==> src/rtl/tdc_event_packer.sv <==
// Timestamps TDC hits against a free-running coarse counter and packs them into 64-bit words.
// Emits rollover markers, buffers words in a small FIFO and presents them with a done strobe.
module tdc_event_packer #(
    parameter int unsigned COARSE_W  = 40,
    parameter int unsigned FINE_W    = 8,
    parameter int unsigned BUF_DEPTH = 4
) (
    input  logic                         clk,
    input  logic                         reset_n,
    input  logic                         enable,
    input  logic                         clear_stats,
    input  logic                         hit_valid,
    input  logic [3:0]                   hit_ch,
    input  logic [FINE_W-1:0]            hit_fine,
    input  logic                         hold,
    output logic [63:0]                  dout,
    output logic                         done,
    output logic [$clog2(BUF_DEPTH):0]   buf_level,
    output logic [15:0]                  drop_cnt
);

    localparam int unsigned AW = $clog2(BUF_DEPTH);
    localparam int unsigned LW = AW + 1;

    typedef enum logic [1:0] {
        S_IDLE,
        S_EMIT,
        S_GAP
    } state_t;

    state_t              state;
    logic [COARSE_W-1:0] coarse;
    logic [29:0]         roll_cnt;
    logic                marker_pend;
    logic [63:0]         mem [BUF_DEPTH];
    logic [AW-1:0]       wr_ptr;
    logic [AW-1:0]       rd_ptr;

    logic        pop_c;
    logic        hit_acc_c;
    logic        room_c;
    logic        push_hit_c;
    logic        push_mk_c;
    logic        push_c;
    logic        drop_c;
    logic        wrap_c;
    logic [63:0] wdata_c;

    // Push/pop arbitration; a same-cycle pop frees a slot for the incoming word.
    always_comb begin
        pop_c      = (state == S_IDLE) && (buf_level != '0) && !hold;
        hit_acc_c  = hit_valid && enable;
        room_c     = (buf_level != LW'(BUF_DEPTH)) || pop_c;
        push_hit_c = hit_acc_c && room_c;
        drop_c     = hit_acc_c && !room_c;
        push_mk_c  = marker_pend && !hit_acc_c && room_c;
        push_c     = push_hit_c || push_mk_c;
        wrap_c     = &coarse;
        wdata_c    = {2'b10, roll_cnt, 16'd0, drop_cnt};
        if (hit_acc_c) begin
            wdata_c = {2'b01, hit_ch, 10'd0, coarse, hit_fine};
        end
    end

    // Word storage carries no reset; occupancy is tracked by buf_level.
    always_ff @(posedge clk) begin
        if (push_c) begin
            mem[wr_ptr] <= wdata_c;
        end
    end

    always_ff @(posedge clk or negedge reset_n) begin
        if (!reset_n) begin
            wr_ptr    <= '0;
            rd_ptr    <= '0;
            buf_level <= '0;
        end else begin
            if (push_c) begin
                wr_ptr <= wr_ptr + AW'(1);
            end
            if (pop_c) begin
                rd_ptr <= rd_ptr + AW'(1);
            end
            buf_level <= buf_level + LW'(push_c) - LW'(pop_c);
        end
    end

    // Timebase and statistics; clear_stats overrides a same-cycle drop or wrap.
    always_ff @(posedge clk or negedge reset_n) begin
        if (!reset_n) begin
            coarse      <= '0;
            roll_cnt    <= '0;
            marker_pend <= 1'b0;
            drop_cnt    <= '0;
        end else begin
            coarse <= coarse + COARSE_W'(1);
            if (push_mk_c) begin
                marker_pend <= 1'b0;
            end
            if (wrap_c) begin
                marker_pend <= 1'b1;
            end
            if (clear_stats) begin
                roll_cnt <= '0;
                drop_cnt <= '0;
            end else begin
                if (wrap_c) begin
                    roll_cnt <= roll_cnt + 30'd1;
                end
                if (drop_c && (drop_cnt != 16'hFFFF)) begin
                    drop_cnt <= drop_cnt + 16'd1;
                end
            end
        end
    end

    // Output sequencer: one word per three cycles, hold only gates a new pop.
    always_ff @(posedge clk or negedge reset_n) begin
        if (!reset_n) begin
            state <= S_IDLE;
            dout  <= '0;
            done  <= 1'b0;
        end else begin
            done <= 1'b0;
            case (state)
                S_IDLE: begin
                    if (pop_c) begin
                        dout  <= mem[rd_ptr];
                        done  <= 1'b1;
                        state <= S_EMIT;
                    end
                end
                S_EMIT:  state <= S_GAP;
                S_GAP:   state <= S_IDLE;
                default: state <= S_IDLE;
            endcase
        end
    end

endmodule

==> config.mk <==
export PLATFORM = ihp-sg13g2
export DESIGN_NAME = tdc_event_packer
export DESIGN_NICKNAME = d
export VERILOG_FILES = /design/src/rtl/tdc_event_packer.sv
export SDC_FILE = /design/constraint.sdc
export NUM_CORES = 1
export LEC_CHECK = 0
export BUFFER_PORTS_ARGS = -buffer_cell sg13g2_buf_2
export CAP_MARGIN = 20
export CORE_ASPECT_RATIO = 1.5
export CORE_MARGIN = 20
export CORE_UTILIZATION = 50
export CTS_BUF_LIST = sg13g2_buf_8 sg13g2_buf_16
export DETAILED_ROUTE_END_ITERATION = 7
export PLACE_DENSITY = 0.71
export SLEW_MARGIN = 20
export SYNTH_ARGS = -nofsm -noshare
export SYNTH_HDL_FRONTEND = slang
export SYNTH_SLANG_ARGS = --single-unit
==> constraint.sdc <==
create_clock -name clk -period 4.7 [get_ports clk]
set_clock_uncertainty 0.2 [all_clocks]
set_input_delay 0.94 -clock clk [delete_from_list [all_inputs] [get_ports clk]]
set_output_delay 0.94 -clock clk [all_outputs]
set_load 0.01 [all_outputs]
* Word level (Yosys, flattened, before mapping)
Memories as Yosys holds them, arrays and structs flattened. A register that Yosys moved wholly into a read port is not among the register bits.
Cells that the tools add are included.
** Storage, ports and cells
- Flip-flop bits (word level) :: 97
- Bits in writable memories :: 256
- Bits of input ports :: 18
- Output and inout bits :: 84
- Memories kept :: 1
** Cells by class
- Add/subtract/negate cells :: 7
- Equality and inequality tests :: 4
- Muxes and demuxes :: 13
- Reductions and logical operators :: 21
** Memory list
- mem :: words 4, bits a word 64, rd ports 1, clocked after Yosys merged registers in 1, write ports 1, line 35 : logic [63:0] mem [BUF_DEPTH];
** Operator list (count)
- 2-to-1 mux 64 bit :: 1
- 2-to-1 mux 30 bit :: 2
- adder 40 x 1 -> 40 bit (second input constant) :: 1
- AND reduction 40 bit :: 1
- 2-to-1 mux 16 bit :: 2
- adder 30 x 1 -> 30 bit (second input constant) :: 1
- adder 16 x 1 -> 16 bit (second input constant) :: 1
- inequality test 16 bit (second input constant) :: 1
- logical AND 1 bit :: 8
- 2-to-1 mux 1 bit :: 6
- nonzero test 2 bit :: 3
- adder 2 x 1 -> 2 bit (second input constant) :: 2
- logical NOT 1 bit :: 4
- one-hot mux 2 bit (2 select lines) :: 1
- adder 3 x 1 -> 3 bit :: 1
- inequality test 3 bit (second input constant) :: 1
- nonzero test 3 bit :: 1
- subtractor 3 x 1 -> 3 bit :: 1
- == test 2 x 1 -> 1 bit (second input constant) :: 1
- logical NOT 2 bit :: 1
- logical OR 1 bit :: 2
- 2-to-1 mux 2 bit :: 1
- inequality test 2 bit (second input constant) :: 1
- AND reduction 2 bit :: 1

* Logic depth before layout (Yosys ltp)
Gate-level depths: netlist of the first run.
- Depth in word-level cells :: 9
- Mapped depth :: 9
- Gate-level depth less buffers :: 5

* Worst setup path after synthesis of the first run
No wires, ideal clock.
- Path kind :: input-to-reg
- Start :: in hold
- End :: reg dout[35] (read register of mem)
- Arrival :: 1.898 ns
- Required time :: 4.378 ns
- Setup slack :: 2.481 ns
- Stages on the path :: 7
- Path buffers :: 4
- Cells stage by stage :: or3_1 > buf_1 > a21oi_1 > buf_1 > buf_2 > buf_1 > mux2_1
** On the way
- Cells in the longest elaborated chain, start to end :: 3
** Ends and longest elaborated chain
- start: declaration :: line 15 : input logic hold,
- logical NOT 1 bit :: line 51 : pop_c = (state == S_IDLE) && (buf_level != '0) && !hold;
- logical AND 1 bit :: line 51
- AND reduction 2 bit (no line)
- end: declaration :: line 16 : output logic [63:0] dout,
No other way between the ends.
A chain may end at the register's enable or synchronous reset.

* Final worst setup path of the first run
- Start :: in enable
- End :: mem mem[0][57]
** On the way
- Cells in the longest elaborated chain, start to end :: 7
- Elaborated cells between the ends (all ways) :: 9
- Classes of those cells :: mux (3); reduce/logical (6)
** Ends and longest elaborated chain
- start: declaration :: line 10 : input logic enable,
- logical AND 1 bit (*) :: line 52 : hit_acc_c = hit_valid && enable;
- logical NOT 1 bit :: line 56 : push_mk_c = marker_pend && !hit_acc_c && room_c;
- logical AND 1 bit (2 in a row) :: line 56
- logical OR 1 bit :: line 57 : push_c = push_hit_c || push_mk_c;
- 2-to-1 mux 1 bit :: line 67 : if (push_c) begin
- 2-to-1 mux 1 bit (implied by the code) :: line 68 : mem[wr_ptr] <= wdata_c;
- end: declaration :: line 35
Every way passes the cells marked *; elsewhere a longest branch is shown, timed or not.

==> summary.txt, run 1 <==
Clock tree
  – Clk buf depth: 3
  – Setup Fix Bufs, Post-CTS: 0
  – CTS Sinks: 417
  – Root Buffer: buf_16
  – CTS Buf Count: 62
  – CTS Hold Bufs: 0
  – TritonCTS clock tree: done
  – Worst-skew pair later-pin latency: 0.29 ns
  – CTS clock-pin slew for the worst setup and hold paths: 0.02 ns
  – H-Tree Depth: 3
  – CTS resizes: 0

Critical path
  – Critical-path top delay cell: nand4_1
  – Worst setup SP type: input port
  – Worst path top cell family by delay: simple AND/OR/NAND/NOR gates
  – CP Buf/Inv Count: 4
  – Worst Path Max Fanout: 8
  – Crit Path Class: input port to register
  – Worst Path Arrival: 2.71 ns
  – CP Cell Sequence: buf_2 > nand2_1 > nand2b_1 > nand4_1 > buf_1 > buf_1 > buf_1 > o21ai_1
  – Slowest stage delay, CP: 0.66 ns
  – Setup crit end kind: register
  – Crit-path most repeated cell: buf_1
  – Worst EP required: 4.64 ns

Floorplanning
  – Core Box Area: 66700 µm²
  – # IOs: 102
  – Die span in y: 360 µm
  – Row Count: 83
  – Initial Util: 0.511
  – Die ar.: 91100 µm²
  – Die X: 253 µm
  – N_taps: 0

Synth
  – Syn. warnings: 1
  – Average size of a mapped cell: 20.5 µm²
  – Flops & latches, synth: 417
  – Dominant synthesized flop cell: dfrbpq_1
  – Cell variety after synth: 31
  – Syn Inst Count: 1665
  – Post-Syn Area: 34100 µm²
  – Sequential fraction of the synthesis area: 0.599

Power
  – Sequential Power Share: 0.547
  – Power Density: 269 nW/µm²
  – Sw frac: 0.188
  – Combinational cell fraction of total power: 0.170
  – Peak supply drop: 3890 µV
  – Switching pwr: 2.02 mW
  – Clock power frac: 0.284
  – Lkg Pwr: 1920 nW
  – Internal power consumption: 8.75 mW

Cells and area
  – ANT cells: 0
  – Final #Nets: 2145
  – Area grow syn2layout: 17.4%
  – Share of layout cells above drive strength 1: 0.0887
  – Final Cell Area: 40000 µm²

Global routing
  – GRT Residual Overflow: 0
  – First-pass GRT wire length: 93.2 mm
  – Total track usage: 0.0860
  – Largest net degree at the start of global routing: 9
  – Vias in the first global route: 13569
  – Initial antenna violation count: 0

Placed design
  – Placed cell areas: 37000 µm²
  – Placement Setup Slack: 1.56 ns
  – Detailed Place HPWL: 46.0 mm
  – Port Buffers: 101
  – GPL Wtd Cong: 0.527

Route
  – WL/cell: 28.0 µm
  – Avg Vias per Cell: 6.14
  – Routed via count: 13075
  – Pre-antenna DRT Iters: 4
  – Antenna Nets Post-Route: 0
  – Drt initial violations: 618
  – Drt drc: 0
  – WL final: 59.7 mm

STA
  – Setup ws final: 1.94 ns
  – Slew Viols, Final: 0
  – Min Tclk post-route: 2.76 ns
  – Post-route clock period utilization: 0.588
  – RSZ-0062 raised after global routing: false
  – Final hold viol count: 0
  – Relative slew slack: 0.699
  – Fmax achieved: 362 MHz
  – WHS: 0.0506 ns
  – Max-fanout violation count: 0
  – Slew of the pin with the lowest slew margin: 0.754 ns
  – Setup Viol. Count Final: 0
  – TNS Setup: 0 ns

Outcome
  – Status: complete, no violations

Run
  – Max-cap viol count: 0

Min path
  – Worst min path class: register to register
logic make-up after synthesis:
kind of cell,count (synthesis),synth area share
AND/OR/NAND/NOR,529,0.132
XOR/XNOR,50,0.0213
other,1,0.000213
AO/OA/AOI/OAI,363,0.0981
buffers and inverters,166,0.0379
flip-flops,417,0.599
multiplexers,139,0.111
cell type report:
type                            instances  area (µm²)
Sequential cell                       417       20400
Fill cell                            3305       26700
Tie cell                              256        1860
Clock buffer                           66        2990
Clock inverter                          1        5.44
Inverter                               28         152
Multi-Input combinational cell       1081       12400
Timing Repair Buffer                  281        2230
layout by cell type, fill, tap and decap left out, types with 5 or more instances in the layout:
cell type / synthesis / final
nand3_1: 24 / 24
mux4_1: 64 / 64
nor4_1: 5 / 5
and2_1: 33 / 33
buf_16: 0 / 66
buf_1: 102 / 175
xnor2_1: 33 / 33
buf_2: 29 / 106
a21oi_2: 10 / 10
or3_1: 31 / 31
dfrbpq_1: 417 / 417
a21oi_1: 65 / 65
nor3_1: 14 / 14
nand4_1: 40 / 40
nor2_1: 44 / 44
o21ai_1: 288 / 288
nor2b_1: 6 / 6
tiehi: 1 / 256
nand2_1: 302 / 302
inv_1: 28 / 29
and4_1: 11 / 11
xor2_1: 17 / 17
and3_1: 7 / 7
mux2_1: 75 / 75
final timing paths:
path                              end  cells past startpoint  startpoint  slack, ns
setup reg to reg           mem[0][57]                      7    state[0]       2.47
hold reg to reg              state[1]                      1    state[1]       0.05
hold / removal               state[1]                      1    state[1]       0.05
min in group asynchronous    dout[41]                      1     reset_n       0.79
setup / recovery           mem[0][57]                      8      enable       1.94
max in group asynchronous     dout[2]                      5     reset_n       2.44
registers in the layout, indices dropped and copies added (netlist names):
name,flops
state,2
mem,256
rd_ptr,2
roll_cnt,30
marker_pend,1
coarse,40
done,1
wr_ptr,2
buf_level,3
dout,64
drop_cnt,16
through the flow:
stage | power, mW | instances | util
floorplan | 7.24 | 1920 | -
global placement | 7.73 | 2063 | 0.555
detailed placement | 7.78 | 2063 | 0.555
CTS | 10.8 | 2130 | 0.600
global route | 11.1 | 2130 | 0.600
finish | 10.8 | 2130 | 0.600
worst register-to-register path: stages, from the launching register on:
cell and delay (ns):
dfrbpq_1 0.17, or3_1 0.22, nand3_1 0.13, nand4_1 0.65
buf_1 0.24, buf_1 0.17, buf_1 0.17, o21ai_1 0.13
cell usage after synthesis, types with 5 or more instances:
cell type	n	area [µm²]
buf_2	29	263
nor2b_1	6	54.4
mux4_1	64	2440
inv_1	28	152
o21ai_1	288	2610
a21oi_1	65	590
nand3_1	24	218
xnor2_1	33	479
and2_1	33	299
dfrbpq_1	417	20400
nor2_1	44	319
or3_1	31	394
nand4_1	40	435
nor4_1	5	54.4
mux2_1	75	1360
buf_1	102	740
a21oi_2	10	145
nand2_1	302	2190
and4_1	11	160
nor3_1	14	127
xor2_1	17	247
and3_1	7	88.9
power by group through the flow:
| stage | clock network (mW) | logic, mW | registers (mW) |
|---|---|---|---|
| final | 3.06 | 1.83 | 5.89 |
| after global routing | 3.21 | 1.97 | 5.94 |
| after CTS | 3.08 | 1.85 | 5.90 |
| after detailed placement | 0 | 1.84 | 5.93 |
| after global placement | 0 | 1.81 | 5.92 |
| after floorplan | 0 | 1.37 | 5.87 |
routing by layer:
layer   global-route usage  wire, µm
Metal2               0.227     33800
Metal3               0.127     24700
Metal4             0.00212      1240
Metal5                   0         0
Power figures use the tool's default switching activity.
==> run 2: changes to the inputs <==
--- a/config.mk
+++ b/config.mk
@@ -12,7 +12,7 @@
 export CORE_UTILIZATION = 50
 export CTS_BUF_LIST = sg13g2_buf_8 sg13g2_buf_16
 export DETAILED_ROUTE_END_ITERATION = 7
-export PLACE_DENSITY = 0.71
+export PLACE_DENSITY = 0.74
 export SLEW_MARGIN = 20
 export SYNTH_ARGS = -nofsm -noshare
 export SYNTH_HDL_FRONTEND = slang
==> constraint.sdc (replaced) <==
create_clock -name clk -period 2.44 [get_ports clk]
set_clock_uncertainty 0.2 [all_clocks]
set_input_delay 0.488 -clock clk [delete_from_list [all_inputs] [get_ports clk]]
set_output_delay 0.488 -clock clk [all_outputs]
set_load 0.01 [all_outputs]
==> run 2 against run 1 <==
- global-route usage grew 0.32 points
- die area is the same
- critical path depth shrank 1
- combinational power rose by 100%
- total power increased by 94%
- non-clock buffer count increased by 29
- critical path type is now register to register
- largest cell class unchanged
- flip-flop and latch count stayed put
- sequential power is 92% higher
==> summary.txt, run 2 (same netlist as run 1, synthesis figures left out) <==
STA
  – Max-fanout violation count: 0 (unchanged)
  – Fmax achieved: 514 MHz
  – RSZ-0062 raised after global routing: false (unchanged)
  – Final hold viol count: 0 (unchanged)
  – Post-route clock period utilization: 0.797
  – Relative slew slack: 0.854 (was 0.699)
  – Slew Viols, Final: 0 (unchanged)
  – Min Tclk post-route: 1.94 ns
  – TNS Setup: 0 ns (unchanged)
  – Setup Viol. Count Final: 0 (unchanged)
  – Slew of the pin with the lowest slew margin: 0.367 ns (was 0.754 ns)
  – WHS: 0.0428 ns (was 0.0506 ns)

Global routing
  – First-pass GRT wire length: 96.2 mm (was 93.2 mm)
  – Total track usage: 0.0892 (was 0.0860)
  – GRT Residual Overflow: 0 (unchanged)
  – Largest net degree at the start of global routing: 9 (unchanged)
  – Initial antenna violation count: 0 (unchanged)
  – Vias in the first global route: 13696 (was 13569)

Clock tree
  – TritonCTS clock tree: done (unchanged)
  – CTS clock-pin slew for the worst setup and hold paths: 0.03 ns (was 0.02 ns)
  – H-Tree Depth: 3 (unchanged)
  – Setup Fix Bufs, Post-CTS: 0 (unchanged)
  – Clk buf depth: 3 (unchanged)
  – Worst-skew pair later-pin latency: 0.29 ns (about the same)
  – CTS resizes: 0 (unchanged)
  – CTS Buf Count: 62 (unchanged)
  – CTS Hold Bufs: 0 (unchanged)
  – CTS Sinks: 417 (unchanged)
  – Root Buffer: buf_16 (unchanged)

Route
  – Routed via count: 13349 (was 13075)
  – Drt initial violations: 667 (was 618)
  – WL final: 61.7 mm (was 59.7 mm)
  – Drt drc: 0 (unchanged)
  – Pre-antenna DRT Iters: 5 (was 4)
  – Avg Vias per Cell: 6.18 (was 6.14)
  – WL/cell: 28.6 µm (was 28.0 µm)
  – Antenna Nets Post-Route: 0 (unchanged)

Power
  – Internal power consumption: 16.9 mW (was 8.75 mW)
  – Sequential Power Share: 0.542 (was 0.547)
  – Switching pwr: 3.99 mW (was 2.02 mW)
  – Pwr Total: 20.9 mW (was 10.8 mW)
  – Power Density: 518 nW/µm² (was 269 nW/µm²)
  – Combinational cell fraction of total power: 0.175 (was 0.170)
  – Sw frac: 0.191 (was 0.188)
  – Peak supply drop: 24600 µV (was 3890 µV)
  – Lkg Pwr: 1900 nW (was 1920 nW)
  – Clock power frac: 0.283 (was 0.284)

Cells and area
  – Final cell count without fillers: 2159 (was 2130)
  – Share of layout cells above drive strength 1: 0.102 (was 0.0887)
  – Commonest non-fill, non-tap cell in the layout: dfrbpq_1 (unchanged)
  – Largest regs: mem x256, dout x64, coarse x40 (unchanged)
  – ANT cells: 0 (unchanged)
  – Fill count: 3289 (was 3305)
  – Commonest non-fill, non-tap cells in the layout: 417 x dfrbpq_1, 302 x nand2_1, 288 x o21ai_1, 256 x tiehi, 173 x buf_1 (was 417 x dfrbpq_1, 302 x nand2_1, 288 x o21ai_1, 256 x tiehi, 175 x buf_1)
  – Area grow syn2layout: 18.5% (was 17.4%)
  – Max reg flops: 256 (unchanged)
  – Final #Nets: 2174 (was 2145)
  – Largest Register: mem (unchanged)

Run
  – Max-cap viol count: 0 (unchanged)

Critical path
  – Setup crit end kind: register (unchanged)
  – Worst EP required: 2.40 ns (was 4.64 ns)
  – CP Cell Sequence: nand4_1 > nor4_2 > buf_1 > buf_1 > nand4_1 > or3_1 > a21oi_1 (was buf_2 > nand2_1 > nand2b_1 > nand4_1 > buf_1 > buf_1 > buf_1 > o21ai_1)
  – Critical-path top delay cell: nor4_2 (was nand4_1)
  – Worst Path Max Fanout: 8 (unchanged)
  – FF-to-FF path depth: 7 (unchanged)
  – Worst setup SP type: register (was input port)
  – Slowest stage delay, CP: 0.37 ns (was 0.66 ns)
  – Crit Path Class: register to register (was input port to register)
  – Worst Path Arrival: 1.90 ns (was 2.71 ns)

Floorplanning
  – Die span in y: 360 µm (unchanged)
  – Die ar.: 91100 µm² (unchanged)
  – # IOs: 102 (unchanged)
  – Die X: 253 µm (unchanged)
  – Initial Util: 0.511 (unchanged)
  – Row Count: 83 (unchanged)
  – N_taps: 0 (unchanged)
  – Core Box Area: 66700 µm² (unchanged)

Min path
  – Worst min path class: register to register (unchanged)
  – Hold depth: 1 (unchanged)

Placed design
  – Port Buffers: 101 (unchanged)
  – GPL Wtd Cong: 0.531 (was 0.527)
  – Detailed Place HPWL: 46.5 mm (was 46.0 mm)
  – Placed cells: 2092 (was 2063)

Outcome
  – Status: complete, no violations (unchanged)
==> run 2: layout make-up <==
| type | count | area [µm²] | area share |
|---|---|---|---|
| clock inverter | 1 | 5.44 | 0.000135 |
| timing repair buffer | 310 | 2600 | 0.0644 |
| tie | 256 | 1860 | 0.0460 |
| clock buffer | 66 | 2990 | 0.0741 |
| multi-input combinational | 1081 | 12400 | 0.306 |
| sequential | 417 | 20400 | 0.505 |
| inverter | 28 | 152 | 0.00377 |
==> run 2: per-stage QoR <==
| step | instance area [µm²] | setup slack (ns) | utilization |
|---|---|---|---|
| after floorplan | 36000 | 0.673 | - |
| after global placement | 37400 | 0.377 | 0.561 |
| after detailed placement | 37400 | 0.290 | 0.561 |
| after CTS | 40400 | 0.478 | 0.606 |
| after global routing | 40400 | 0.272 | 0.606 |
| final | 40400 | 0.495 | 0.606 |
==> run 2: worst paths after layout <==
| kind | to | slack (ns) | start |
|---|---|---|---|
| worst max-delay path | roll_cnt[17] | 0.50 | roll_cnt[1] |
| worst min-delay path | state[1] | 0.04 | state[1] |
| worst max register to register | roll_cnt[17] | 0.50 | roll_cnt[1] |
| worst min register to register | state[1] | 0.04 | state[1] |
| max in group asynchronous | dout[52] | 1.21 | reset_n |
| min in group asynchronous | dout[11] | 0.22 | reset_n |
==> run 2: power by group through the flow <==
stage | Combinational, mW | Sequential (mW) | Clock [mW]
6_report | 3.66 | 11.3 | 5.92
5_1_grt | 3.96 | 11.4 | 6.20
4_1_cts | 3.69 | 11.3 | 5.95
3_5_place_dp | 3.68 | 11.4 | 0
3_3_place_gp | 3.62 | 11.4 | 0
2_1_floorplan | 2.63 | 11.3 | 0
==> run 2: routing by layer <==
layer,up-vias,share of wire,routed length [µm],global-route usage
Metal1,6949,-,-,-
Metal2,6162,0.56,34300,0.236
Metal3,236,0.42,26000,0.132
Metal4,2,0.023,1420,0.000819
Metal5,-,0.000065,4,0
==> run 2: worst max-delay path: cells and delay by family (launching register included) <==
| family | cells | cell delay, ns |
|---|---|---|
| AND/OR/NAND/NOR | 4 | 0.98 |
| AO/OA/AOI/OAI | 1 | 0.08 |
| flip-flops | 1 | 0.24 |
| buffers and inverters | 2 | 0.32 |
==> run 3: changes to the inputs <==
--- a/config.mk
+++ b/config.mk
@@ -12,7 +12,7 @@
 export CORE_UTILIZATION = 50
 export CTS_BUF_LIST = sg13g2_buf_8 sg13g2_buf_16
 export DETAILED_ROUTE_END_ITERATION = 7
-export PLACE_DENSITY = 0.74
+export PLACE_DENSITY = 0.71
 export SLEW_MARGIN = 20
 export SYNTH_ARGS = -nofsm -noshare
 export SYNTH_HDL_FRONTEND = slang
==> constraint.sdc (replaced) <==
create_clock -name clk -period 2 [get_ports clk]
set_clock_uncertainty 0.2 [all_clocks]
set_input_delay 0.4 -clock clk [delete_from_list [all_inputs] [get_ports clk]]
set_output_delay 0.4 -clock clk [all_outputs]
set_load 0.01 [all_outputs]
==> run 3 against run 2 <==
- die area did not move
- worst setup slack got worse by 0.28 ns
- worst hold slack gained 0.00051 ns
- fmax rose by 8.8%
- clock-buffer cell count unchanged
- flip-flop and latch count did not move
- routed wire length is 1.8% lower
- final cell count grew 0.69%
- sequential share of layout area fell by 0.43 points
- cell area up 0.86%
- first-iteration DRC count fell by 16%
- largest power group unchanged
- highest routed layer is now Metal4
==> summary.txt, run 3 (same netlist as run 1, synthesis figures left out) <==
STA
  – Relative slew slack: 0.872 (was 0.854)
  – Max-fanout violation count: 0 (unchanged)
  – RSZ-0062 raised after global routing: false (unchanged)
  – Final hold viol count: 0 (unchanged)
  – Fmax achieved: 559 MHz (was 514 MHz)
  – Min Tclk post-route: 1.79 ns (was 1.94 ns)
  – Setup Viol. Count Final: 0 (unchanged)
  – Slew of the pin with the lowest slew margin: 0.322 ns (was 0.367 ns)
  – Slew Viols, Final: 0 (unchanged)
  – TNS Setup: 0 ns (unchanged)
  – Post-route clock period utilization: 0.894 (was 0.797)

Route
  – Routed via count: 13295 (was 13349)
  – Pre-antenna DRT Iters: 5 (unchanged)
  – Avg Vias per Cell: 6.12 (was 6.18)
  – WL/cell: 27.9 µm (was 28.6 µm)
  – WL final: 60.6 mm (was 61.7 mm)
  – Antenna Nets Post-Route: 0 (unchanged)
  – Drt initial violations: 560 (was 667)
  – Drt drc: 0 (unchanged)

Critical path
  – Worst r2r src: drop_cnt[2] (was roll_cnt[1])
  – Worst Path Max Fanout: 7 (was 8)
  – Crit Reg-Reg Endpoint: drop_cnt[3] (was roll_cnt[17])
  – Crit Path Class: register to register (unchanged)
  – Setup crit end kind: register (unchanged)
  – Worst Path Arrival: 1.75 ns (was 1.90 ns)
  – FF-to-FF path depth: 6 (was 7)
  – Reg2Reg Setup Slack: 0.21 ns (was 0.50 ns)
  – Worst setup SP type: register (unchanged)
  – Worst EP required: 1.97 ns (was 2.40 ns)

Clock tree
  – Clk buf depth: 3 (unchanged)
  – CTS Hold Bufs: 0 (unchanged)
  – CTS Buf Count: 62 (unchanged)
  – Setup Fix Bufs, Post-CTS: 0 (unchanged)
  – CTS clock-pin slew for the worst setup and hold paths: 0.03 ns (about the same)
  – Root Buffer: buf_16 (unchanged)
  – CTS resizes: 0 (unchanged)
  – TritonCTS clock tree: done (unchanged)
  – H-Tree Depth: 3 (unchanged)
  – Worst-skew pair later-pin latency: 0.29 ns (about the same)
  – CTS Sinks: 417 (unchanged)

Cells and area
  – Fill count: 3254 (was 3289)
  – Commonest non-fill, non-tap cells in the layout: 417 x dfrbpq_1, 302 x nand2_1, 288 x o21ai_1, 256 x tiehi, 157 x buf_1 (was 417 x dfrbpq_1, 302 x nand2_1, 288 x o21ai_1, 256 x tiehi, 173 x buf_1)
  – Commonest non-fill, non-tap cell in the layout: dfrbpq_1 (unchanged)
  – Largest regs: mem x256, dout x64, coarse x40 (unchanged)
  – Max reg flops: 256 (unchanged)
  – Area grow syn2layout: 19.5% (was 18.5%)
  – ANT cells: 0 (unchanged)
  – Final #Nets: 2189 (was 2174)
  – Share of layout cells above drive strength 1: 0.115 (was 0.102)
  – Largest Register: mem (unchanged)

Power
  – Lkg Pwr: 1890 nW (was 1900 nW)
  – Combinational cell fraction of total power: 0.178 (was 0.175)
  – Sw frac: 0.190 (was 0.191)
  – Peak supply drop: 12100 µV (was 24600 µV)
  – Switching pwr: 4.86 mW (was 3.99 mW)
  – Clock power frac: 0.282 (was 0.283)
  – Internal power consumption: 20.8 mW (was 16.9 mW)
  – Sequential Power Share: 0.540 (was 0.542)
  – Pwr Total: 25.6 mW (was 20.9 mW)
  – Power Density: 628 nW/µm² (was 518 nW/µm²)

Floorplanning
  – Die X: 253 µm (unchanged)
  – Initial Util: 0.511 (unchanged)
  – Die ar.: 91100 µm² (unchanged)
  – # IOs: 102 (unchanged)
  – N_taps: 0 (unchanged)
  – Die span in y: 360 µm (unchanged)
  – Row Count: 83 (unchanged)
  – Core Box Area: 66700 µm² (unchanged)

Run
  – Max-cap viol count: 0 (unchanged)

Global routing
  – Largest net degree at the start of global routing: 9 (unchanged)
  – Vias in the first global route: 13549 (was 13696)
  – First-pass GRT wire length: 93.9 mm (was 96.2 mm)
  – GRT Residual Overflow: 0 (unchanged)
  – Total track usage: 0.0870 (was 0.0892)
  – Initial antenna violation count: 0 (unchanged)

Min path
  – Hold wc startpoint: state[1] (unchanged)
  – Hold depth: 1 (unchanged)
  – WHS Endpoint: state[1] (unchanged)
  – Worst min path class: register to register (unchanged)

Placed design
  – GPL Wtd Cong: 0.527 (was 0.531)
  – Detailed Place HPWL: 46.1 mm (was 46.5 mm)
  – Port Buffers: 101 (unchanged)

Outcome
  – Status: complete, no violations (unchanged)
## run 3: cell type report
type                            instances  area, µm²  share of cell area
Multi-Input combinational cell       1081      12400               0.304
Clock buffer                           66       2990              0.0734
Tie cell                              256       1860              0.0456
Sequential cell                       417      20400               0.501
Timing Repair Buffer                  325       2950              0.0724
Inverter                               28        152             0.00374
Clock inverter                          1       5.44            0.000134
## run 3: worst max-delay path by stage
stage	start	endpoint	slack, ns	cells past startpoint
after global placement	hold	mem[0][15]	0.18	8
after CTS	coarse[36]	roll_cnt[17]	0.15	6
after global routing	coarse[2]	roll_cnt[16]	0.05	7
after floorplan	hold	dout[35]	0.32	7
after detailed placement	hold	dout[19]	0.13	8
final	drop_cnt[2]	drop_cnt[3]	0.21	6
## run 3: critical path, stage by stage (launching register included)
cell and delay [ns]:
dfrbpq_1 0.25, nand4_1 0.27, or3_1 0.21, o21ai_1 0.27, buf_1 0.26, or3_1 0.14
a21oi_1 0.06
## run 3: metal layers
metal   vias to the layer above  global-route usage  wire length, µm
Metal1                     6968                   -                -
Metal2                     6132               0.234            34600
Metal3                      195               0.126            25000
Metal4                        0            0.000337             1020
Metal5                        -                   0                0
## run 3: metrics by stage
| step | util | hold WS [ns] | setup slack, ns | cells | instance area (µm²) |
|---|---|---|---|---|---|
| after floorplan | - | 0.0252 | 0.321 | 1920 | 36000 |
| after global placement | 0.566 | 0.0363 | 0.178 | 2104 | 37700 |
| after detailed placement | 0.566 | 0.0383 | 0.128 | 2105 | 37800 |
| after CTS | 0.611 | 0.0450 | 0.152 | 2172 | 40800 |
| after global routing | 0.611 | 0.0551 | 0.0545 | 2174 | 40800 |
| final | 0.611 | 0.0433 | 0.212 | 2174 | 40800 |
## run 3: power groups by stage
stage	Combinational, mW	Sequential (mW)	Clock [mW]
6_report	4.56	13.8	7.22
5_1_grt	4.91	13.9	7.57
4_1_cts	4.62	13.9	7.29
3_5_place_dp	4.60	13.9	0
3_3_place_gp	4.51	13.9	0
2_1_floorplan	3.21	13.8	0
